The PDK used here is IHP SG13G2 with a modified .lib file: the timing, capacitance and power values were changed, while the .lef, .gds and wire RC files are unchanged. All results below are for the modified .lib, and differ from what the original PDK gives.

[src/rtl/cordic_rotation_unit.sv]
// Iterative CORDIC engine in rotation mode.
// Rotates the vector (x_i, y_i) by the binary angle z_i. One quadrant pre-rotation cycle is
// followed by Iterations micro-rotations. Results are scaled by the CORDIC gain K ~ 1.6468
// (uncompensated).
//
// Ports:
//   clk_i    clock, rising edge
//   rst_ni   asynchronous active-low reset; aborts any job in flight
//   start_i  request, sampled only in idle
//   x_i/y_i  signed operands (DataWidth), captured on an accepted start
//   z_i      signed binary angle (AngleWidth), -2^(W-1) = -pi
//   x_o/y_o  signed rotated vector (DataWidth+2), registered
//   z_o      residual angle after the last iteration
//   done_o   high in idle and in the single result cycle
module cordic_rotation_unit #(
  parameter int unsigned DataWidth      = 16,
  parameter int unsigned AngleWidth     = 16,
  parameter int unsigned IterationWidth = 4,
  parameter int unsigned Iterations     = 16
) (
  input  logic                  clk_i,
  input  logic                  rst_ni,
  input  logic                  start_i,
  input  logic [DataWidth-1:0]  x_i,
  input  logic [DataWidth-1:0]  y_i,
  input  logic [AngleWidth-1:0] z_i,
  output logic [DataWidth+1:0]  x_o,
  output logic [DataWidth+1:0]  y_o,
  output logic [AngleWidth-1:0] z_o,
  output logic                  done_o
);

  localparam int unsigned XyWidth = DataWidth + 2;

  // +pi/2 and -pi/2 in the binary angle format.
  localparam logic signed [AngleWidth-1:0] PosQuarter = {2'b01, {(AngleWidth-2){1'b0}}};
  localparam logic signed [AngleWidth-1:0] NegQuarter = {2'b11, {(AngleWidth-2){1'b0}}};

  typedef enum logic [1:0] {StIdle, StPre, StCompute, StFinal} state_e;

  state_e                       state_q, state_d;
  logic [IterationWidth-1:0]    cnt_q, cnt_d;
  logic signed [XyWidth-1:0]    x_q, x_d, y_q, y_d;
  logic signed [AngleWidth-1:0] z_q, z_d;
  logic [XyWidth-1:0]           res_x_q, res_x_d, res_y_q, res_y_d;
  logic [AngleWidth-1:0]        res_z_q, res_z_d;

  logic                         last_iter;
  logic signed [XyWidth-1:0]    x_sh, y_sh;
  logic [15:0]                  atan16;
  logic [AngleWidth-1:0]        atan;

  assign last_iter = (cnt_q == IterationWidth'(Iterations - 1));
  assign x_sh      = x_q >>> cnt_q;
  assign y_sh      = y_q >>> cnt_q;

  // round(atan(2^-i) * 2^15 / pi), i.e. the table for a 16-bit angle.
  always_comb begin
    atan16 = 16'd0;
    case (32'(cnt_q))
      0:       atan16 = 16'd8192;
      1:       atan16 = 16'd4836;
      2:       atan16 = 16'd2555;
      3:       atan16 = 16'd1297;
      4:       atan16 = 16'd651;
      5:       atan16 = 16'd326;
      6:       atan16 = 16'd163;
      7:       atan16 = 16'd81;
      8:       atan16 = 16'd41;
      9:       atan16 = 16'd20;
      10:      atan16 = 16'd10;
      11:      atan16 = 16'd5;
      12:      atan16 = 16'd3;
      13:      atan16 = 16'd1;
      14:      atan16 = 16'd1;
      default: atan16 = 16'd0;
    endcase
  end

  // Other angle widths rescale the 16-bit table (precision is bounded by that table).
  if (AngleWidth >= 16) begin : g_atan_wide
    assign atan = AngleWidth'(atan16) << (AngleWidth - 16);
  end else begin : g_atan_narrow
    logic [16:0] atan_rnd;
    assign atan_rnd = 17'(atan16) + (17'd1 << (15 - AngleWidth));
    assign atan     = AngleWidth'(atan_rnd >> (16 - AngleWidth));
  end

  // State register.
  always_ff @(posedge clk_i or negedge rst_ni) begin
    if (!rst_ni) begin
      state_q <= StIdle;
    end else begin
      state_q <= state_d;
    end
  end

  // Next-state logic.
  always_comb begin
    state_d = state_q;
    case (state_q)
      StIdle:    if (start_i) state_d = StPre;
      StPre:     state_d = StCompute;
      StCompute: if (last_iter) state_d = StFinal;
      StFinal:   state_d = StIdle;
      default:   state_d = StIdle;
    endcase
  end

  // Outputs decoded from state.
  always_comb begin
    done_o = 1'b0;
    case (state_q)
      StIdle, StFinal: done_o = 1'b1;
      default:         done_o = 1'b0;
    endcase
  end

  // Datapath next-state.
  always_comb begin
    cnt_d   = cnt_q;
    x_d     = x_q;
    y_d     = y_q;
    z_d     = z_q;
    res_x_d = res_x_q;
    res_y_d = res_y_q;
    res_z_d = res_z_q;
    case (state_q)
      StIdle: begin
        if (start_i) begin
          x_d   = {{2{x_i[DataWidth-1]}}, x_i};
          y_d   = {{2{y_i[DataWidth-1]}}, y_i};
          z_d   = z_i;
          cnt_d = '0;
        end
      end
      StPre: begin
        // Bring the angle into [-pi/2, pi/2], inside the CORDIC convergence range.
        if (z_q > PosQuarter) begin
          x_d = -y_q;
          y_d = x_q;
          z_d = z_q - PosQuarter;
        end else if (z_q < NegQuarter) begin
          x_d = y_q;
          y_d = -x_q;
          z_d = z_q + PosQuarter;
        end
      end
      StCompute: begin
        if (!z_q[AngleWidth-1]) begin
          x_d = x_q - y_sh;
          y_d = y_q + x_sh;
          z_d = z_q - atan;
        end else begin
          x_d = x_q + y_sh;
          y_d = y_q - x_sh;
          z_d = z_q + atan;
        end
        cnt_d = cnt_q + 1'b1;
        if (last_iter) begin
          res_x_d = x_d;
          res_y_d = y_d;
          res_z_d = z_d;
        end
      end
      default: ;
    endcase
  end

  always_ff @(posedge clk_i or negedge rst_ni) begin
    if (!rst_ni) begin
      cnt_q   <= '0;
      x_q     <= '0;
      y_q     <= '0;
      z_q     <= '0;
      res_x_q <= '0;
      res_y_q <= '0;
      res_z_q <= '0;
    end else begin
      cnt_q   <= cnt_d;
      x_q     <= x_d;
      y_q     <= y_d;
      z_q     <= z_d;
      res_x_q <= res_x_d;
      res_y_q <= res_y_d;
      res_z_q <= res_z_d;
    end
  end

  assign x_o = res_x_q;
  assign y_o = res_y_q;
  assign z_o = res_z_q;

endmodule

[config.mk]
export PLATFORM = ihp-sg13g2
export DESIGN_NAME = cordic_rotation_unit
export DESIGN_NICKNAME = d
export VERILOG_FILES = /design/src/rtl/cordic_rotation_unit.sv
export SDC_FILE = /design/constraint.sdc
export NUM_CORES = 1
export LEC_CHECK = 0
export ABC_AREA = 1
export BUFFER_PORTS_ARGS = -buffer_cell sg13g2_buf_2
export CAP_MARGIN = 20
export CORE_MARGIN = 17
export CORE_UTILIZATION = 62
export DETAILED_ROUTE_END_ITERATION = 10
export GPL_TIMING_DRIVEN = 0
export LIB_FILES = /design/modified/sg13g2_stdcell_typ_1p20V_25C.lib
export PLACE_DENSITY = 0.83
export SLEW_MARGIN = 10
export SYNTH_ARGS = -nofsm -noshare
export SYNTH_HDL_FRONTEND = slang
export SYNTH_SLANG_ARGS = --single-unit
[constraint.sdc]
create_clock -name clk_i -period 2.3 [get_ports clk_i]
set_input_delay 0.115 -clock clk_i [delete_from_list [all_inputs] [get_ports clk_i]]
set_output_delay 0.115 -clock clk_i [all_outputs]
set_load 0.02 [all_outputs]
[ihp-sg13g2_excerpts/config.mk]
# From ihp-sg13g2/config.mk (excerpt)
# The design's config.mk overrides what is set with ?=.
export DONT_USE_CELLS += \
sg13g2_lgcp_1 \
sg13g2_sighold \
sg13g2_slgcp_1 \
sg13g2_dfrbp_2
export IO_PLACER_V ?= Metal2
export IO_PLACER_H ?= Metal3
export CORE_MARGIN ?= 17.5
export PLACE_DENSITY ?= 0.65
export MIN_ROUTING_LAYER    ?= Metal2
export MAX_ROUTING_LAYER    ?= Metal5
[ihp-sg13g2_excerpts/tech.lef]
# From ihp-sg13g2/lef/sg13g2_tech.lef (excerpt)
LAYER Metal2
  TYPE ROUTING ;
  DIRECTION VERTICAL ;
  PITCH 0.48 ;
  WIDTH 0.20 ;
END Metal2
LAYER Metal3
  TYPE ROUTING ;
  DIRECTION HORIZONTAL ;
  PITCH 0.42 ;
  WIDTH 0.20 ;
END Metal3
LAYER Metal4
  TYPE ROUTING ;
  DIRECTION VERTICAL ;
  PITCH 0.48 ;
  WIDTH 0.20 ;
END Metal4
LAYER Metal5
  TYPE ROUTING ;
  DIRECTION HORIZONTAL ;
  PITCH 0.42 ;
  WIDTH 0.20 ;
END Metal5
# From ihp-sg13g2/lef/sg13g2_stdcell.lef (excerpt)
SITE CoreSite
  CLASS CORE ;
  SIZE 0.48 BY 3.78 ;
END CoreSite
[ihp-sg13g2_excerpts/setRC.tcl]
# From ihp-sg13g2/setRC.tcl (excerpt)
# kohm/um and pF/um, for estimates until the routed wires are extracted.
set_layer_rc -layer Metal2 -resistance 2.53519E-03 -capacitance 1.69121E-04
set_layer_rc -layer Metal3 -resistance 1.54329E-03 -capacitance 1.82832E-04
set_layer_rc -layer Metal4 -resistance 6.31424E-04 -capacitance 1.66454E-04
set_layer_rc -layer Metal5 -resistance 6.84051E-04 -capacitance 8.57431E-05
set_wire_rc -signal -resistance 2.07259E-03 -capacitance 1.73072E-04
set_wire_rc -clock -resistance 2.48603E-03 -capacitance 1.44812E-04
[ihp-sg13g2_excerpts/modified/cells.lib]
/* modified .lib: these are not the original PDK's values */
/* An excerpt, not the whole library; the values are the modified ones that the flow read. It holds,
   for a selection of cell families, the type with the most total area after synthesis of the first
   run. It also covers part of the worst setup path after layout of the first run. Some of that
   path's arcs have their delay table, with only the index points near the path's slews and loads.
   Further tables are examples, with their first few index points only. Everything else is left out.
   */
/* /design/modified/sg13g2_stdcell_typ_1p20V_25C.lib (modified) */
library (sg13g2_stdcell_typ_1p20V_25C) {
  delay_model : table_lookup;
  capacitive_load_unit (1,pf);
  leakage_power_unit : "1pW";
  time_unit : "1ns";
  voltage_unit : "1V";
  nom_voltage : 1.2;
  power_lut_template (POWER_7x7ds1) {
    variable_1 : input_transition_time;
    variable_2 : total_output_net_capacitance;
  }
  lu_table_template (TIMING_DELAY_7x7ds1) {
    variable_1 : input_net_transition;
    variable_2 : total_output_net_capacitance;
  }
  power_lut_template (passive_POWER_7x1ds1) {
    variable_1 : input_transition_time;
  }
  cell (sg13g2_a21oi_1) {
    area : 9.072;
    cell_leakage_power : 108.753;
    pin (Y) {
      direction : "output";
      function : "!((A1*A2)+B1)";
    }
    pin (A1) {
      direction : "input";
      capacitance : 0.00358656;
      rise_capacitance : 0.00355324;
      fall_capacitance : 0.00361988;
    }
    pin (A2) {
      direction : "input";
      capacitance : 0.00362889;
      rise_capacitance : 0.00368403;
      fall_capacitance : 0.00357376;
    }
    pin (B1) {
      direction : "input";
      capacitance : 0.00342517;
      rise_capacitance : 0.00350907;
      fall_capacitance : 0.00334127;
    }
  }
  cell (sg13g2_a21oi_2) {
    area : 14.5152;
    pin (Y) {
      direction : "output";
      function : "!((A1*A2)+B1)";
      timing () {
        related_pin : "A1";
        timing_sense : negative_unate;
        timing_type : combinational;
        cell_rise (TIMING_DELAY_7x7ds1) {
          index_1 ("0.0186, 0.0966");
          index_2 ("0.001, 0.0468");
          values ( \
            "0.027748, 0.116038", \
            "0.0437436, 0.13708" \
          );
        }
      }
    }
    pin (A1) {
      direction : "input";
      capacitance : 0.00691752;
      rise_capacitance : 0.00685215;
      fall_capacitance : 0.00698287;
    }
    pin (A2) {
      direction : "input";
      capacitance : 0.00723553;
      rise_capacitance : 0.00734392;
      fall_capacitance : 0.00712715;
    }
    pin (B1) {
      direction : "input";
      capacitance : 0.00671173;
      rise_capacitance : 0.00688016;
      fall_capacitance : 0.00654329;
    }
  }
  cell (sg13g2_and3_1) {
    area : 12.7008;
    cell_leakage_power : 99.7302;
    pin (X) {
      direction : "output";
      function : "(A*B*C)";
      timing () {
        related_pin : "A";
        timing_sense : positive_unate;
        timing_type : combinational;
        cell_rise (TIMING_DELAY_7x7ds1) {
          index_1 ("0.0186, 0.0966, 0.174");
          index_2 ("0.001, 0.0234");
          values ( \
            "0.0710213, 0.130751", \
            "0.096143, 0.156276", \
            "0.114431, 0.175777" \
          );
        }
      }
    }
    pin (A) {
      direction : "input";
      capacitance : 0.00294144;
      rise_capacitance : 0.00293318;
      fall_capacitance : 0.00294968;
    }
    pin (B) {
      direction : "input";
      capacitance : 0.00291672;
      rise_capacitance : 0.00296557;
      fall_capacitance : 0.00286786;
    }
    pin (C) {
      direction : "input";
      capacitance : 0.00292608;
      rise_capacitance : 0.00298887;
      fall_capacitance : 0.00286329;
    }
  }
  cell (sg13g2_buf_1) {
    area : 7.2576;
    cell_leakage_power : 92.6663;
    pin (X) {
      direction : "output";
      function : "A";
    }
    pin (A) {
      direction : "input";
      capacitance : 0.00285187;
      rise_capacitance : 0.00288884;
      fall_capacitance : 0.0028149;
    }
  }
  cell (sg13g2_buf_16) {
    area : 45.36;
    pin (X) {
      direction : "output";
      function : "A";
      timing () {
        related_pin : "A";
        timing_sense : positive_unate;
        timing_type : combinational;
        cell_fall (TIMING_DELAY_7x7ds1) {
          index_1 ("0.0186, 0.0966");
          index_2 ("0.001, 0.3744");
          values ( \
            "0.0580731, 0.119195", \
            "0.0921444, 0.154457" \
          );
        }
      }
    }
    pin (A) {
      direction : "input";
      capacitance : 0.0214829;
      rise_capacitance : 0.0218431;
      fall_capacitance : 0.0211226;
    }
  }
  cell (sg13g2_dfrbpq_1) {
    area : 48.9888;
    cell_leakage_power : 347.151;
    pin (Q) {
      direction : "output";
      function : "IQ";
    }
    pin (CLK) {
      direction : "input";
      capacitance : 0.00265889;
      rise_capacitance : 0.00285058;
      fall_capacitance : 0.00243526;
      internal_power () {
        rise_power (passive_POWER_7x1ds1) {
          index_1 ("0.0186, 0.0966");
          values ( \
            "0.0113782, 0.0109803" \
          );
        }
      }
    }
    pin (D) {
      direction : "input";
      capacitance : 0.00136284;
      rise_capacitance : 0.00135315;
      fall_capacitance : 0.00137253;
    }
    pin (RESET_B) {
      direction : "input";
      capacitance : 0.00488319;
      rise_capacitance : 0.00489273;
      fall_capacitance : 0.00487524;
    }
    ff (IQ,IQN) {
      clear : "RESET_B'";
      clocked_on : "CLK";
      next_state : "D";
    }
  }
  cell (sg13g2_dfrbpq_2) {
    area : 50.8032;
    pin (Q) {
      direction : "output";
      function : "IQ";
      timing () {
        related_pin : "CLK";
        timing_sense : non_unate;
        timing_type : rising_edge;
        cell_fall (TIMING_DELAY_7x7ds1) {
          index_1 ("0.0186, 0.0966");
          index_2 ("0.001, 0.0468, 0.078");
          values ( \
            "0.121761, 0.167293, 0.192886", \
            "0.149192, 0.194672, 0.220293" \
          );
        }
      }
    }
    pin (CLK) {
      direction : "input";
      capacitance : 0.0026679;
      rise_capacitance : 0.00285991;
      fall_capacitance : 0.00244388;
    }
    pin (D) {
      direction : "input";
      capacitance : 0.00136635;
      rise_capacitance : 0.0013568;
      fall_capacitance : 0.00137591;
    }
    pin (RESET_B) {
      direction : "input";
      capacitance : 0.00492549;
      rise_capacitance : 0.00493544;
      fall_capacitance : 0.00491721;
    }
    ff (IQ,IQN) {
      clear : "RESET_B'";
      clocked_on : "CLK";
      next_state : "D";
    }
  }
  cell (sg13g2_inv_1) {
    area : 5.4432;
    cell_leakage_power : 30.8716;
    pin (Y) {
      direction : "output";
      function : "!(A)";
      timing () {
        related_pin : "A";
        timing_sense : negative_unate;
        timing_type : combinational;
        cell_rise (TIMING_DELAY_7x7ds1) {
          index_1 ("0.0186, 0.0966");
          index_2 ("0.001, 0.0234");
          values ( \
            "0.0207703, 0.0857459", \
            "0.0402317, 0.128653" \
          );
        }
      }
    }
    pin (A) {
      direction : "input";
      capacitance : 0.00298215;
      rise_capacitance : 0.00303597;
      fall_capacitance : 0.00292834;
    }
  }
  cell (sg13g2_mux2_1) {
    area : 18.144;
    cell_leakage_power : 125.633;
    pin (X) {
      direction : "output";
      function : "(!S*A0)+(S*A1)";
      timing () {
        related_pin : "A0";
        timing_sense : positive_unate;
        timing_type : combinational;
        cell_rise (TIMING_DELAY_7x7ds1) {
          index_1 ("0.0186, 0.0966");
          index_2 ("0.001, 0.0234, 0.039");
          values ( \
            "0.0769849, 0.1458, 0.189055", \
            "0.111591, 0.18073, 0.22408" \
          );
        }
      }
    }
    pin (A0) {
      direction : "input";
      capacitance : 0.00297519;
      rise_capacitance : 0.00302062;
      fall_capacitance : 0.00292975;
    }
    pin (A1) {
      direction : "input";
      capacitance : 0.00308653;
      rise_capacitance : 0.00313178;
      fall_capacitance : 0.00304128;
    }
    pin (S) {
      direction : "input";
      capacitance : 0.00540383;
      rise_capacitance : 0.00545335;
      fall_capacitance : 0.00535431;
    }
  }
  cell (sg13g2_nand2_1) {
    area : 7.2576;
    cell_leakage_power : 64.184;
    pin (Y) {
      direction : "output";
      function : "!(A*B)";
      internal_power () {
        related_pin : "B";
        rise_power (POWER_7x7ds1) {
          index_1 ("0.0186, 0.0966");
          index_2 ("0.001, 0.0234");
          values ( \
            "0.00180306, 0.00193944", \
            "0.00166205, 0.00181361" \
          );
        }
      }
    }
    pin (A) {
      direction : "input";
      capacitance : 0.00279935;
      rise_capacitance : 0.00283981;
      fall_capacitance : 0.00275889;
    }
    pin (B) {
      direction : "input";
      capacitance : 0.00288878;
      rise_capacitance : 0.00300315;
      fall_capacitance : 0.00277439;
    }
  }
  cell (sg13g2_nand2b_2) {
    area : 14.5152;
    pin (Y) {
      direction : "output";
      function : "!(!A_N*B)";
      timing () {
        related_pin : "A_N";
        timing_sense : positive_unate;
        timing_type : combinational;
        cell_fall (TIMING_DELAY_7x7ds1) {
          index_1 ("0.0186, 0.0966, 0.174");
          index_2 ("0.001, 0.0468, 0.078");
          values ( \
            "0.0589495, 0.131763, 0.178482", \
            "0.0856709, 0.158642, 0.205421", \
            "0.103977, 0.177846, 0.224642" \
          );
        }
      }
    }
    pin (A_N) {
      direction : "input";
      capacitance : 0.00213369;
      rise_capacitance : 0.00216513;
      fall_capacitance : 0.00210226;
    }
    pin (B) {
      direction : "input";
      capacitance : 0.00544719;
      rise_capacitance : 0.00553713;
      fall_capacitance : 0.00535725;
    }
  }
  cell (sg13g2_nor2_1) {
    area : 7.2576;
    cell_leakage_power : 43.9495;
    pin (Y) {
      direction : "output";
      function : "!(A+B)";
      internal_power () {
        related_pin : "B";
        rise_power (POWER_7x7ds1) {
          index_1 ("0.0186, 0.0966, 0.174");
          index_2 ("0.001, 0.0234, 0.039");
          values ( \
            "0.00118087, 0.00140174, 0.00140306", \
            "0.00113677, 0.00126783, 0.00128661", \
            "0.00121823, 0.00125614, 0.0012662" \
          );
        }
      }
    }
    pin (A) {
      direction : "input";
      capacitance : 0.0035576;
      rise_capacitance : 0.00352425;
      fall_capacitance : 0.00359094;
    }
    pin (B) {
      direction : "input";
      capacitance : 0.0034153;
      rise_capacitance : 0.00350154;
      fall_capacitance : 0.00332905;
    }
  }
  cell (sg13g2_nor2b_2) {
    area : 12.7008;
    pin (Y) {
      direction : "output";
      function : "!(A+!B_N)";
      timing () {
        related_pin : "B_N";
        timing_sense : positive_unate;
        timing_type : combinational;
        cell_rise (TIMING_DELAY_7x7ds1) {
          index_1 ("0.0186, 0.0966");
          index_2 ("0.001, 0.0468");
          values ( \
            "0.0494911, 0.134809", \
            "0.0734479, 0.15884" \
          );
        }
      }
    }
    pin (A) {
      direction : "input";
      capacitance : 0.00663583;
      rise_capacitance : 0.00681874;
      fall_capacitance : 0.00645294;
    }
    pin (B_N) {
      direction : "input";
      capacitance : 0.00313615;
      rise_capacitance : 0.00318827;
      fall_capacitance : 0.00308403;
    }
  }
  cell (sg13g2_o21ai_1) {
    area : 9.072;
    cell_leakage_power : 62.0536;
    pin (Y) {
      direction : "output";
      function : "!((A1+A2)*B1)";
      timing () {
        related_pin : "A1";
        timing_sense : negative_unate;
        timing_type : combinational;
        cell_rise (TIMING_DELAY_7x7ds1) {
          index_1 ("0.0186, 0.0966, 0.174, 0.3294");
          index_2 ("0.001, 0.0234, 0.039");
          values ( \
            "0.0634994, 0.212446, 0.314435", \
            "0.0905809, 0.24323, 0.345488", \
            "0.10819, 0.269577, 0.372209", \
            "0.133171, 0.317795, 0.424736" \
          );
        }
      }
    }
    pin (A1) {
      direction : "input";
      capacitance : 0.00360756;
      rise_capacitance : 0.00370667;
      fall_capacitance : 0.00350844;
    }
    pin (A2) {
      direction : "input";
      capacitance : 0.00357444;
      rise_capacitance : 0.00377447;
      fall_capacitance : 0.00337442;
    }
    pin (B1) {
      direction : "input";
      capacitance : 0.0034343;
      rise_capacitance : 0.00353059;
      fall_capacitance : 0.00333801;
    }
  }
  cell (sg13g2_xnor2_1) {
    area : 14.5152;
    cell_leakage_power : 85.6975;
    pin (Y) {
      direction : "output";
      function : "!(A^B)";
      timing () {
        related_pin : "A";
        timing_sense : non_unate;
        timing_type : combinational;
        cell_rise (TIMING_DELAY_7x7ds1) {
          index_1 ("0.0186, 0.0966");
          index_2 ("0.001, 0.0234");
          values ( \
            "0.0440608, 0.150996", \
            "0.0663696, 0.177052" \
          );
        }
      }
    }
    pin (A) {
      direction : "input";
      capacitance : 0.0059591;
      rise_capacitance : 0.00599428;
      fall_capacitance : 0.00592392;
    }
    pin (B) {
      direction : "input";
      capacitance : 0.00539361;
      rise_capacitance : 0.00541619;
      fall_capacitance : 0.00537103;
    }
  }
}
Results with the modified .lib:
* After elaboration in Yosys (flattened, before gate mapping)
Memory sizes are Yosys's and may differ from the RTL's. Cells that the tools add are included.
Word-level totals: register bits after elaboration 110, latch bits 0, memory bits (writable) 0, ROM bits 224, output and inout bits 53, logic and storage cells 60, memories 1
Memory list:
- (name not given) | depth 16, width 14, rd ports 1, clocked after memory_dff 0, wr ports 0, line 60 | case (32'(cnt_q))
Operators by class: add/subtract/negate cells 11, multipliers 0, div/mod/pow operators 0, magnitude comparators 2, eq/ne operators 7, shift-type cells 2, muxes and demuxes 21, bitwise operators 0, reductions and logical operators 8
Operators by type and width (count):
- $mux W18 | 8
- $pmux W18 S3 | 2
- $mux W16 | 4
- $pmux W16 S3 | 1
- $add A18 B18 Y18 | 2
- $neg A18 Y18 | 2
- $sshr A18 B4 Y18 | 2
- $sub A18 B18 Y18 | 2
- $add A16 B16 Y16 | 1
- $add A16 B16 Y16 const B | 1
- $gt A16 B16 Y1 const B | 1
- $lt A16 B15 Y1 const B | 1
- $sub A16 B16 Y16 | 1
- $sub A16 B16 Y16 const B | 1
- $pmux W2 S4 | 1
- $pmux W4 S2 | 1
- $reduce_and A2 Y1 | 3
- $add A4 B1 Y4 const B | 1
- $eq A2 B2 Y1 const B | 2
- $eq A4 B4 Y1 const B | 1
- $mux W2 | 2
- $mux W4 | 1
- $ne A2 B2 Y1 const B | 2
- $ne A3 B3 Y1 const B | 1
- other kinds (7) | 7

* Depth between registers and ports, before layout
Gate-level depths: netlist of the first run.
depth after elaboration 4, gate-level depth with buffers 36, depth with buffers taken out 34

* Least setup slack after synthesis of the first run
No wires, ideal clock.
path type flip-flop to flip-flop, start point reg cnt_q[0], end point reg res_x_q[16] (netlist: x_o[16]), data arrival time 1.690 ns, data required time 2.217 ns, setup slack 0.527 ns, cell stages (with the launch flop) 29, path buffers 3, clock period less this slack 1.773 ns, cell sequence dfrbpq_1 buf_16 buf_16 buf_16 nand2_2 nand2_2 a21oi_2 inv_2 nor2_2 nand2b_2 inv_2 o21ai_1 nand4_1 nand2b_1 nand3b_1 nand2b_1 nand2b_2 a21oi_2 nor2b_2 a21oi_2 a21oi_2 xor2_1 nand2_2 nor2b_1 nand3_1 nand2_1 nor2_2 nand2_1 nand2_1
On the way: word-level cells in the longest chain between the ends 3, elaborated cells on any way between the ends 6, those cells by class add/sub (2); eq/ne (1); shift (1); mux (1); reduce/logical (1)
RTL lines:
- start: declaration | line 42 | logic [IterationWidth-1:0] cnt_q, cnt_d;
- start signal: assignment | line 180 | cnt_q <= cnt_d;
- $sshr A18 B4 Y18 | line 55 | assign y_sh = y_q >>> cnt_q;
- $sub A18 B18 Y18 / $add A18 B18 Y18 (equally long branches) | line 151, 155
- $mux W18 | line 150 | if (!z_q[AngleWidth-1]) begin
- end signal: assignment | line 184 | res_x_q <= res_x_d;
- end: declaration | line 45 | logic [XyWidth-1:0] res_x_q, res_x_d, res_y_q, res_y_d;
Parallel ways exist; a longest one is shown, timed or not. A chain may end at the register's enable or synchronous reset.

* Final worst setup path of the first run
start point reg cnt_q[0], end point reg res_x_q[14] (netlist: x_o[14])
Same word-level chain as after synthesis.

* The excerpt's cells in the synthesized netlist of the first run
Cells by type:
- dfrbpq_1 | count 110, total area 5388.8 µm²
- nand2_1 | count 320, total area 2322.4 µm²
- nor2_1 | count 179, total area 1299.1 µm²
- a21oi_1 | count 133, total area 1206.6 µm²
- inv_1 | count 149, total area 811.0 µm²
- xnor2_1 | count 52, total area 754.8 µm²
- o21ai_1 | count 77, total area 698.5 µm²
- buf_1 | count 36, total area 261.3 µm²
- buf_16 | count 5, total area 226.8 µm²
- a21oi_2 | count 11, total area 159.7 µm²
- nor2b_2 | count 11, total area 139.7 µm²
- mux2_1 | count 5, total area 90.7 µm²
- nand2b_2 | count 3, total area 43.5 µm²
- and3_1 | count 2, total area 25.4 µm²
- types not in the excerpt (20) | count 448, total area 4701.1 µm²
- total | count 1541, total area 18129.4 µm²

* Slew, load and delay along the final worst setup path of the first run
Extracted parasitics: loads include the wires, and delays are computed at the effective capacitance, not at the whole load.
Launch: path type flip-flop to flip-flop, launch clock arrival 0.3029 ns
Arcs:
- dfrbpq_2 | timing arc CLK -> Q, transitions rise -> fall, wire delay to the input 0.0000 ns, slew at the input 0.0313 ns, fanout 1, load 0.0231 pF, cell delay 0.1480 ns
- buf_16 | timing arc A -> X, transitions fall -> fall, wire delay to the input 0.0003 ns, slew at the input 0.0350 ns, fanout 4, load 0.0832 pF, cell delay 0.0786 ns
- buf_16 | timing arc A -> X, transitions fall -> fall, wire delay to the input 0.0006 ns, slew at the input 0.0283 ns, fanout 3, load 0.0552 pF, cell delay 0.0708 ns
- buf_16 | timing arc A -> X, transitions fall -> fall, wire delay to the input 0.0009 ns, slew at the input 0.0239 ns, fanout 8, load 0.0716 pF, cell delay 0.0714 ns
- buf_16 | timing arc A -> X, transitions fall -> fall, wire delay to the input 0.0005 ns, slew at the input 0.0262 ns, fanout 3, load 0.0390 pF, cell delay 0.0674 ns
- buf_16 | timing arc A -> X, transitions fall -> fall, wire delay to the input 0.0014 ns, slew at the input 0.0214 ns, fanout 8, load 0.0558 pF, cell delay 0.0681 ns
- nand2_2 | timing arc A -> Y, transitions fall -> rise, wire delay to the input 0.0007 ns, slew at the input 0.0238 ns, fanout 2, load 0.0108 pF, cell delay 0.0253 ns
- nand3_1 | timing arc A -> Y, transitions rise -> fall, wire delay to the input 0.0001 ns, slew at the input 0.0313 ns, fanout 2, load 0.0076 pF, cell delay 0.0622 ns
- nand3_1 | timing arc A -> Y, transitions fall -> rise, wire delay to the input 0.0001 ns, slew at the input 0.0610 ns, fanout 1, load 0.0088 pF, cell delay 0.0449 ns
- nand2_2 | timing arc A -> Y, transitions rise -> fall, wire delay to the input 0.0001 ns, slew at the input 0.0412 ns, fanout 2, load 0.0159 pF, cell delay 0.0479 ns
- nand2_2 | timing arc A -> Y, transitions fall -> rise, wire delay to the input 0.0002 ns, slew at the input 0.0423 ns, fanout 2, load 0.0100 pF, cell delay 0.0283 ns
- nor2b_2 | timing arc B_N -> Y, transitions rise -> rise, wire delay to the input 0.0001 ns, slew at the input 0.0313 ns, fanout 2, load 0.0088 pF, cell delay 0.0679 ns
- [3 not listed]
- nand2b_2 | timing arc A_N -> Y, transitions fall -> fall, wire delay to the input 0.0001 ns, slew at the input 0.0948 ns, fanout 2, load 0.0124 pF, cell delay 0.1032 ns
- nand3b_1 | timing arc A_N -> Y, transitions fall -> fall, wire delay to the input 0.0002 ns, slew at the input 0.0479 ns, fanout 2, load 0.0068 pF, cell delay 0.0864 ns
- nand2b_2 | timing arc A_N -> Y, transitions fall -> fall, wire delay to the input 0.0000 ns, slew at the input 0.0623 ns, fanout 2, load 0.0103 pF, cell delay 0.0886 ns
- nand2b_2 | timing arc A_N -> Y, transitions fall -> fall, wire delay to the input 0.0001 ns, slew at the input 0.0320 ns, fanout 2, load 0.0134 pF, cell delay 0.0832 ns
- a21oi_2 | timing arc A1 -> Y, transitions fall -> rise, wire delay to the input 0.0001 ns, slew at the input 0.0402 ns, fanout 2, load 0.0111 pF, cell delay 0.0520 ns
- nor2b_2 | timing arc B_N -> Y, transitions rise -> rise, wire delay to the input 0.0001 ns, slew at the input 0.0491 ns, fanout 2, load 0.0160 pF, cell delay 0.0868 ns
- xnor2_1 | timing arc A -> Y, transitions rise -> rise, wire delay to the input 0.0002 ns, slew at the input 0.0532 ns, fanout 2, load 0.0209 pF, cell delay 0.1503 ns
- nand2_2 | timing arc A -> Y, transitions rise -> fall, wire delay to the input 0.0003 ns, slew at the input 0.1627 ns, fanout 3, load 0.0136 pF, cell delay 0.0684 ns
- nor2b_2 | timing arc B_N -> Y, transitions fall -> fall, wire delay to the input 0.0001 ns, slew at the input 0.0510 ns, fanout 2, load 0.0077 pF, cell delay 0.0593 ns
- nand3_1 | timing arc B -> Y, transitions fall -> rise, wire delay to the input 0.0001 ns, slew at the input 0.0189 ns, fanout 2, load 0.0076 pF, cell delay 0.0339 ns
- nand3_1 | timing arc A -> Y, transitions rise -> fall, wire delay to the input 0.0001 ns, slew at the input 0.0367 ns, fanout 2, load 0.0213 pF, cell delay 0.1227 ns
- o21ai_1 | timing arc A1 -> Y, transitions fall -> rise, wire delay to the input 0.0006 ns, slew at the input 0.1521 ns, fanout 1, load 0.0043 pF, cell delay 0.1264 ns
At the end point: data arrival time 2.4379 ns, data required time 2.5068 ns, setup slack 0.0689 ns

Results with the modified .lib:
==> summary.txt, run 1 <==
Outcome
  – Outcome: finished with violations
  – Failing checks: max-fanout violations

Clocking
  – Num CTS Buffers: 17
  – Longest Clk Path Bufs: 2
  – Worst skew pair latency: 0.32 ns
  – Clk pin slew, worst setup/hold paths: 0.03 ns
  – CTS Root Cell: buf_8
  – CTS tree: done
  – Sink Count: 110
  – H-tree levels: 4

Timing
  – Crit path time final: 2.23 ns
  – Period utilisation layout: 97.0%
  – Setup repair after global routing missed its margin: yes
  – Max-fanout violation count: 1
  – Final slew viol count: 0
  – Number of setup violations in the final report: 0
  – Worst Max-Slew Pin Slew: 0.316 ns
  – Final hold violation count: 0
  – Worst hold slack: 0.0251 ns
  – Slew headroom: 87.4%
  – Fmax: 0.448 GHz
  – Clk_skew: 0.0170 ns

Critical path
  – Worst setup SP type: register
  – FF-to-FF Start: cnt_q[0]
  – Worst setup startpoint: cnt_q[0]
  – Worst Path Required: 2.51 ns
  – Crit path DAT: 2.44 ns
  – Reg2Reg Setup Slack: 0.07 ns
  – R2r endpoint: x_o[14]
  – WS Path Type: reg -> reg
  – Worst r2r path cells: 26
  – Slowest CP cell: dfrbpq_2
  – CP max FO: 8
  – Slowest stage delay, CP: 0.15 ns
  – Setup crit end: x_o[14]
  – CP endpoint kind: register

Die
  – Die area: 42000 sq um
  – I/O Pins: 104
  – Core ar.: 28300 sq um
  – Horiz. Die Dim: 205 um
  – Die Ht: 205 um
  – Rows: 44
  – Initial Util: 64.0%
  – Tap Count: 0

Routing
  – DRT Metal2 WL: 22000 um
  – Post-route ant nets: 0
  – Metal4 Routed Length: 7200 um
  – Final WL: 55600 um
  – Top routing layer in use: Metal5
  – Routed wl Metal3: 25500 um
  – WL per Instance: 30.6 um
  – Pre-antenna DRT Iters: 6
  – Number of DRC markers in iteration 0: 1304
  – DR vias: 12300
  – Drt via density: 6.77
  – Post-route DRC: 0

Global route
  – Congestion Overflow GR: 0
  – First-pass GRT wire length: 80000 um
  – Initial antenna violation count: 0
  – Number of global-route vias before repair: 11300
  – Pin count of the biggest net entering global routing: 17
  – Total Routing Usage GR: 17.1%

Yosys
  – Post-synthesis sequential area ratio: 29.7%
  – Synth Instances: 1541
  – Area of the mapped netlist: 18100 sq um
  – Yosys top cell area share: 29.7%
  – Synth Flop Type: dfrbpq_1
  – Post-Syn Area per Cell: 11.8 sq um
  – Count leader, synth: nand2_1
  – Most frequent cells after synthesis: 320 x nand2_1, 179 x nor2_1, 149 x inv_1, 149 x nand3_1, 133 x a21oi_1
  – Top area cells in the synthesized netlist: dfrbpq_1 30%, nand2_1 13%, nand3_1 7.5%, nor2_1 7.2%, a21oi_1 6.7%
  – Yosys reg bits: 110
  – Net Count, Synth: 1592
  – Ys Warns: 1
  – Yosys cell types: 34
  – Cell taking the most area after synthesis: dfrbpq_1

Placement
  – IO buf count: 103
  – DPL Wire Length: 43900 um
  – Routability cong.: 0.621

Layout
  – Nets: 1866
  – Share of cells above drive strength 1: 17.3%
  – Synth-to-Final Area Change: 19.7%
  – Fillers: 1294
  – Fin util: 76.6%
  – ANT cells: 0

Worst hold path
  – Hold WC Path Type: in -> reg

Flow run
  – Maxcap violations: 0
==> state kept, by name, indices dropped and copies added, names as in the netlist <==
signal,cells
cnt_q,4
state_q,2
z_q,16
z_o,16
x_o,18
y_o,18
y_q,18
x_q,18
==> placed cells by master, fill, tap and decap left out, drive strengths merged, types with 46 or more instances in the layout <==
master  count
inv       160
a22oi      49
nand2     360
nor2      195
buf       309
nor2b      46
nand3     149
a21oi     144
o21ai      77
dfrbpq    110
xnor2      52
==> critical path, delay by kind of cell, from the launching register on <==
kind	cells	cell delay [ns]
xor gates and xnor gates	1	0.15
AOI/OAI and AO/OA	2	0.18
DFF	1	0.15
buffers and inverters	5	0.36
and+or+nand+nor	18	1.30
==> routing by layer <==
metal	vias up	track usage, %
Metal5	-	0.258
Metal4	92	1.59
Metal3	974	29.0
Metal2	5533	38.7
Metal1	5686	-
==> cell families after synthesis <==
family / share of synthesized area (%)
and+or+nand+nor: 37.5
AOI/OAI and AO/OA: 16.7
buffers and inverters: 10.1
DFF: 29.7
xor gates and xnor gates: 5.44
muxes: 0.500
==> worst min path at each step <==
stage                 start        to  slack (ns)  cells after the start
floorplan            rst_ni  cnt_q[0]        0.19                      0
global placement    x_o[16]   x_o[16]        0.20                      2
detailed placement  z_o[15]   z_o[15]        0.20                      2
CTS                  x_i[7]    x_q[7]      0.0004                      4
global route        x_i[15]   x_q[17]        0.02                      3
finish               x_i[7]    x_q[7]        0.03                      4
==> cell type report <==
cell class | instances | area [sq um] | area share [%]
flip-flops and latches | 110 | 5390 | 24.8
plain buffers | 71 | 925 | 4.26
clock buffers | 19 | 764 | 3.52
multi-input cells | 1200 | 11000 | 50.8
repair buffers | 255 | 2660 | 12.3
inverters | 160 | 929 | 4.28
==> repair_timing <==
| action | 4_1_cts | 5_1_grt |
|---|---|---|
| setup buffers | 5 | 26 |
| endpoints found under the setup margin | 52 | 52 |
| resized for setup | 28 | 70 |
| pin swaps | 4 | 43 |
| hold endpoints to repair | 36 | 0 |
| hold buffers | 36 | 0 |
==> through the flow <==
| stage | instance area (sq um) | worst slack [ns] | TNS (ns) | instances |
|---|---|---|---|---|
| after floorplan | 18100 | 0.527 | 0 | 1541 |
| after global placement | 19100 | 0.249 | 0 | 1644 |
| after detailed placement | 19700 | -0.267 | -7.07 | 1730 |
| after CTS | 21200 | 0.00404 | 0 | 1790 |
| after global routing | 21700 | -0.0751 | -0.435 | 1815 |
| final | 21700 | 0.0689 | 0 | 1815 |
Power of run 1 is left out: the tool's default activity adds up to more than one toggle a clock period on the data nets, which glitch-free logic cannot reach.
==> inputs of run 2 (changes only) <==
--- a/config.mk
+++ b/config.mk
@@ -5,11 +5,11 @@
 export SDC_FILE = /design/constraint.sdc
 export NUM_CORES = 1
 export LEC_CHECK = 0
-export ABC_AREA = 1
 export BUFFER_PORTS_ARGS = -buffer_cell sg13g2_buf_2
 export CAP_MARGIN = 20
-export CORE_MARGIN = 17
-export CORE_UTILIZATION = 62
+export CORE_ASPECT_RATIO = 1.2
+export CORE_MARGIN = 24
+export CORE_UTILIZATION = 63
 export DETAILED_ROUTE_END_ITERATION = 10
 export GPL_TIMING_DRIVEN = 0
 export LIB_FILES = /design/modified/sg13g2_stdcell_typ_1p20V_25C.lib
Results with the modified .lib:
==> summary.txt, run 2 <==
Clocking
  – CTS Root Cell: buf_8
  – Num CTS Buffers: 17
  – CTS tree: done
  – Clk pin slew, worst setup/hold paths: 0.03 ns
  – H-tree levels: 4
  – Sink Count: 110
  – Longest Clk Path Bufs: 2
  – Worst skew pair latency: 0.33 ns

Yosys
  – Ys Warns: 1
  – Yosys reg bits: 110
  – Synth Flop Type: dfrbpq_1
  – Cell taking the most area after synthesis: dfrbpq_1
  – Post-Syn Area per Cell: 12.9 sq um
  – Area of the mapped netlist: 21700 sq um
  – Post-synthesis sequential area ratio: 24.8%
  – Synth Instances: 1686
  – Yosys top cell area share: 24.8%
  – Top area cells in the synthesized netlist: dfrbpq_1 25%, o21ai_1 8.4%, xnor2_1 6.8%, nand2_1 5.9%, nor2_1 5.5%
  – Most frequent cells after synthesis: 200 x o21ai_1, 176 x nand2_1, 164 x nor2_1, 144 x buf_1, 114 x a21oi_1
  – Yosys cell types: 38
  – Net Count, Synth: 1737
  – Count leader, synth: o21ai_1

Global route
  – Initial antenna violation count: 0
  – Number of global-route vias before repair: 14700
  – Congestion Overflow GR: 0
  – First-pass GRT wire length: 117000 um
  – Pin count of the biggest net entering global routing: 17
  – Total Routing Usage GR: 19.2%

Layout
  – Most common cell after layout, fill and taps aside: buf_1
  – Synth-to-Final Area Change: 29.5%
  – Nets: 2206
  – ANT cells: 0
  – Share of cells above drive strength 1: 20.1%
  – Fin util: 82.8%
  – Most frequent cells in the layout: 339 x buf_1, 200 x o21ai_1, 198 x buf_2

Placement
  – IO buf count: 103
  – DPL Wire Length: 56400 um
  – Routability cong.: 0.712

Critical path
  – CP max FO: 8
  – WS Path Type: reg -> reg
  – CP endpoint kind: register
  – Crit path DAT: 3.59 ns
  – Worst Path Required: 2.51 ns
  – Worst setup SP type: register

Timing
  – Crit path time final: 3.39 ns
  – Period utilisation layout: 147%
  – Final slew viol count: 0
  – Slew headroom: 85.3%
  – Worst Max-Slew Pin Slew: 0.367 ns
  – Final hold violation count: 0
  – Max-fanout violation count: 1
  – Fmax: 0.295 GHz
  – Setup ws final: -1.09 ns
  – Clk_skew: 0.0343 ns
  – Setup repair after global routing missed its margin: yes
  – Number of setup violations in the final report: 92

Worst hold path
  – Hold WC Path Type: in -> reg

Die
  – Die area: 54700 sq um
  – Tap Count: 0
  – Horiz. Die Dim: 218 um
  – I/O Pins: 104
  – Die Ht: 251 um
  – Core ar.: 33900 sq um
  – Initial Util: 64.0%
  – Rows: 53

Routing
  – DR vias: 17700
  – Drt via density: 8.19
  – Pre-antenna DRT Iters: 8
  – Post-route ant nets: 0
  – Routed wl Metal3: 31500 um
  – Metal4 Routed Length: 24100 um
  – WL per Instance: 42.0 um
  – Final WL: 90500 um
  – Number of DRC markers in iteration 0: 2728
  – Post-route DRC: 0
  – DRT Metal2 WL: 32200 um

Outcome
  – Failing checks: max-fanout violations, negative setup slack
  – Outcome: finished with violations

Flow run
  – Maxcap violations: 0
==> run 2: changes by cell type after synthesis, moves of 30 or more <==
cell / previous run / this run
nand2_1: 320 / 176
o21ai_1: 77 / 200
nand3_1: 149 / 38
buf_1: 36 / 144
inv_1: 149 / 63
mux2_1: 5 / 64
and2_1: 0 / 52
xnor2_1: 52 / 102
nand2_2: 40 / 0
a21o_1: 17 / 47
==> run 2: layout make-up <==
class	instances	area, sq um
flip-flops and latches	110	5390
inverters	65	385
plain buffers	185	1940
multi-input cells	1299	14500
repair buffers	477	5130
fillers	1160	5830
clock buffers	19	764
==> run 2: critical path, cell delays in order (launching register included) <==
cell and delay (ns):
dfrbpq_1 0.13, buf_2 0.10, buf_4 0.12, mux2_1 0.18, mux4_1 0.26, buf_4 0.11, o21ai_1 0.14, and4_2 0.22
nand4_1 0.10, buf_4 0.11, o21ai_1 0.14, o21ai_1 0.09, a221oi_1 0.11, buf_2 0.14, a21oi_1 0.06, o21ai_1 0.05
nand4_1 0.22, buf_4 0.14, a221oi_1 0.12, buf_4 0.12, nor3_1 0.03, nor4_2 0.14, buf_1 0.11, xnor2_1 0.10
xnor2_1 0.12, o21ai_1 0.11
==> run 2: worst paths after layout <==
path	slack [ns]	end	depth (start not counted)	startpoint
worst max-delay path	-1.09	x_o[15]	25	y_q[2]
worst min-delay path	0.02	y_q[8]	3	y_i[8]
worst max register to register	-1.09	x_o[15]	25	y_q[2]
worst min register to register	0.21	z_o[2]	2	z_o[2]
max in group asynchronous	1.46	x_q[13]	5	rst_ni
min in group asynchronous	0.25	x_q[9]	2	rst_ni
==> run 2: layer usage <==
metal   track usage (%)  share of wire (%)
Metal5            0.316                3.1
Metal4             9.94                 27
Metal3             25.4                 35
Metal2             44.9                 36
==> run 2: cells by family (layout without fill, tap and decap cells) <==
| kind of cell | after synthesis | after routing | synth area share, % |
|---|---|---|---|
| AND/OR/NAND/NOR | 609 | 609 | 23.5 |
| AO/OA/AOI/OAI | 454 | 454 | 21.2 |
| buffers and inverters | 277 | 746 | 10.4 |
| XOR/XNOR | 141 | 141 | 9.42 |
| flip-flops | 110 | 110 | 24.8 |
| multiplexers | 95 | 95 | 10.6 |
==> run 2: stage by stage <==
stage	hold slack (ns)	setup slack (ns)	setup TNS [ns]	cell area [sq um]	instances
floorplan	0.186	-0.343	-2.72	21800	1686
global placement	0.202	-1.03	-35.68	22700	1789
detailed placement	0.205	-1.86	-109.80	23800	1928
CTS	0.000154	-0.793	-17.82	27200	2089
global route	-0.0777	-1.24	-57.77	28100	2155
finish	0.0205	-1.09	-48.09	28100	2155
==> run 2: what timing repair did <==
| action | CTS | global route |
|---|---|---|
| pin swaps | 114 | 105 |
| gates cloned | 0 | 0 |
| setup buffers | 145 | 96 |
| hold buffers | 20 | 0 |
| hold endpoints to repair | 19 | 0 |
| endpoints found under the setup margin | 104 | 95 |
| gates resized for setup | 260 | 103 |
Power of run 2 is left out for the same reason.
==> inputs of run 3 (changes only) <==
--- a/config.mk
+++ b/config.mk
@@ -5,11 +5,12 @@
 export SDC_FILE = /design/constraint.sdc
 export NUM_CORES = 1
 export LEC_CHECK = 0
+export ABC_AREA = 1
 export BUFFER_PORTS_ARGS = -buffer_cell sg13g2_buf_2
 export CAP_MARGIN = 20
 export CORE_ASPECT_RATIO = 1.2
 export CORE_MARGIN = 24
-export CORE_UTILIZATION = 63
+export CORE_UTILIZATION = 62
 export DETAILED_ROUTE_END_ITERATION = 10
 export GPL_TIMING_DRIVEN = 0
 export LIB_FILES = /design/modified/sg13g2_stdcell_typ_1p20V_25C.lib
Results with the modified .lib:
==> summary.txt, run 3 (synthesized netlist as in run 1, its figures left out) <==
Layout
  – Fillers: 1283
  – Nets: 1868
  – Share of cells above drive strength 1: 17.4%
  – Most frequent cells in the layout: 308 x nand2_1, 168 x nor2_1, 149 x inv_1, 149 x nand3_1, 136 x buf_2
  – Most common cell after layout, fill and taps aside: nand2_1
  – Synth-to-Final Area Change: 19.6%
  – ANT cells: 0
  – Multi-input logic area: 11000 sq um
  – Register area: 5390 sq um

Global route
  – Total Routing Usage GR: 15.4%
  – Pin count of the biggest net entering global routing: 17
  – Congestion Overflow GR: 0
  – Number of global-route vias before repair: 11300
  – First-pass GRT wire length: 82100 um
  – Initial antenna violation count: 0

Critical path
  – CP endpoint kind: register
  – Cell mode on critical path: nand3_1
  – Worst setup SP type: register
  – Slowest CP cell: xnor2_1
  – CP max FO: 8
  – WS Path Type: reg -> reg
  – Worst Path Required: 2.50 ns
  – Crit path DAT: 2.48 ns
  – Slowest stage delay, CP: 0.16 ns

Routing
  – DR vias: 12400
  – Number of DRC markers in iteration 0: 1385
  – Final WL: 57500 um
  – WL per Instance: 31.7 um
  – Post-route DRC: 0
  – DRT Metal2 WL: 24000 um
  – Drt via density: 6.83
  – Pre-antenna DRT Iters: 5
  – Metal4 Routed Length: 9450 um
  – Post-route ant nets: 0
  – Routed wl Metal3: 23600 um

Timing
  – Period utilisation layout: 98.7%
  – Setup repair after global routing missed its margin: yes
  – Setup TNS: 0 ns
  – Crit path time final: 2.27 ns
  – Worst Max-Slew Pin Slew: 0.307 ns
  – Clk_skew: 0.00620 ns
  – Number of setup violations in the final report: 0
  – Max-fanout violation count: 1
  – Slew headroom: 87.8%
  – Fmax: 0.440 GHz
  – Final slew viol count: 0
  – Final hold violation count: 0

Placement
  – Routability cong.: 0.568
  – IO buf count: 103
  – DPL Wire Length: 46300 um

Die
  – Tap Count: 0
  – Initial Util: 64.1%
  – Die area: 48000 sq um
  – Horiz. Die Dim: 204 um
  – I/O Pins: 104
  – Core ar.: 28300 sq um
  – Rows: 48
  – Die Ht: 235 um

Clocking
  – Worst skew pair latency: 0.31 ns
  – H-tree levels: 4
  – Sink Count: 110
  – Num CTS Buffers: 17
  – CTS Root Cell: buf_8
  – Clk pin slew, worst setup/hold paths: 0.03 ns
  – CTS tree: done
  – Longest Clk Path Bufs: 2

Flow run
  – Maxcap violations: 0

Worst hold path
  – Hold WC Path Type: in -> reg

Outcome
  – Failing checks: max-fanout violations
  – Outcome: finished with violations
run 3: cell count changes in the layout (fill, tap and decap cells not counted), moves of 30 or more:
| cell | delta |
|---|---|
| o21ai_1 | -123 |
| xnor2_1 | -50 |
| nand2_2 | +42 |
| and2_1 | -46 |
| nand2_1 | +142 |
| a21oi_1 | +38 |
| a21o_1 | -30 |
| nand3_1 | +111 |
| buf_8 | -34 |
| mux2_1 | -53 |
| buf_1 | -219 |
| inv_1 | +93 |
| buf_2 | -62 |
run 3: cell type report:
cell class,count,area share [%]
Buffer,71,4.21
Clock buffer,19,3.52
Inverter,160,4.28
Multi-Input combinational cell,1200,50.8
Sequential cell,110,24.9
Timing Repair Buffer,257,12.3
run 3: timing repair:
item / 4_1_cts / 5_1_grt
resized for setup: 29 / 67
pin swaps: 2 / 34
hold buffers: 33 / 1
cloned: 0 / 0
setup buffers: 6 / 28
hold endpoints to repair: 33 / 1
setup endpoints to repair: 58 / 51
run 3: per-stage QoR:
stage / util, % / area [sq um] / hold WS, ns / worst slack (ns) / std cells
after floorplan: - / 18100 / 0.186 / 0.527 / 1541
after global placement: 67.4 / 19100 / 0.199 / 0.184 / 1644
after detailed placement: 69.6 / 19700 / 0.200 / -0.371 / 1730
after CTS: 74.6 / 21100 / 0.00199 / 0.00500 / 1788
after global routing: 76.6 / 21700 / 0.00736 / -0.129 / 1817
final: 76.6 / 21700 / 0.0170 / 0.0288 / 1817
run 3: critical path, delay by kind of cell, from the launching register on:
| kind | cells | cell delay (ns) |
|---|---|---|
| XOR/XNOR | 1 | 0.16 |
| AND/OR/NAND/NOR | 18 | 1.26 |
| AO/OA/AOI/OAI | 2 | 0.16 |
| buffers and inverters | 6 | 0.48 |
| flip-flops | 1 | 0.14 |
run 3: final timing paths:
path                                from       to  slack, ns  cells after the start
worst max-delay path            cnt_q[1]  y_o[15]       0.03                     27
worst min-delay path              y_i[9]   y_q[9]       0.02                      3
worst max register to register  cnt_q[1]  y_o[15]       0.03                     27
worst min register to register   x_o[17]  x_o[17]       0.21                      2
max in group asynchronous         rst_ni   z_o[3]       1.22                      6
min in group asynchronous         rst_ni   x_q[8]       0.17                      2
run 3: routing by layer:
metal | vias up | global-route usage (%) | share of wire (%)
Metal4 | 65 | 3.57 | 16
Metal5 | - | 0.0578 | 0.78
Metal3 | 1091 | 23.0 | 41
Metal1 | 5685 | - | -
Metal2 | 5574 | 36.9 | 42
Power of run 3 is left out for the same reason.
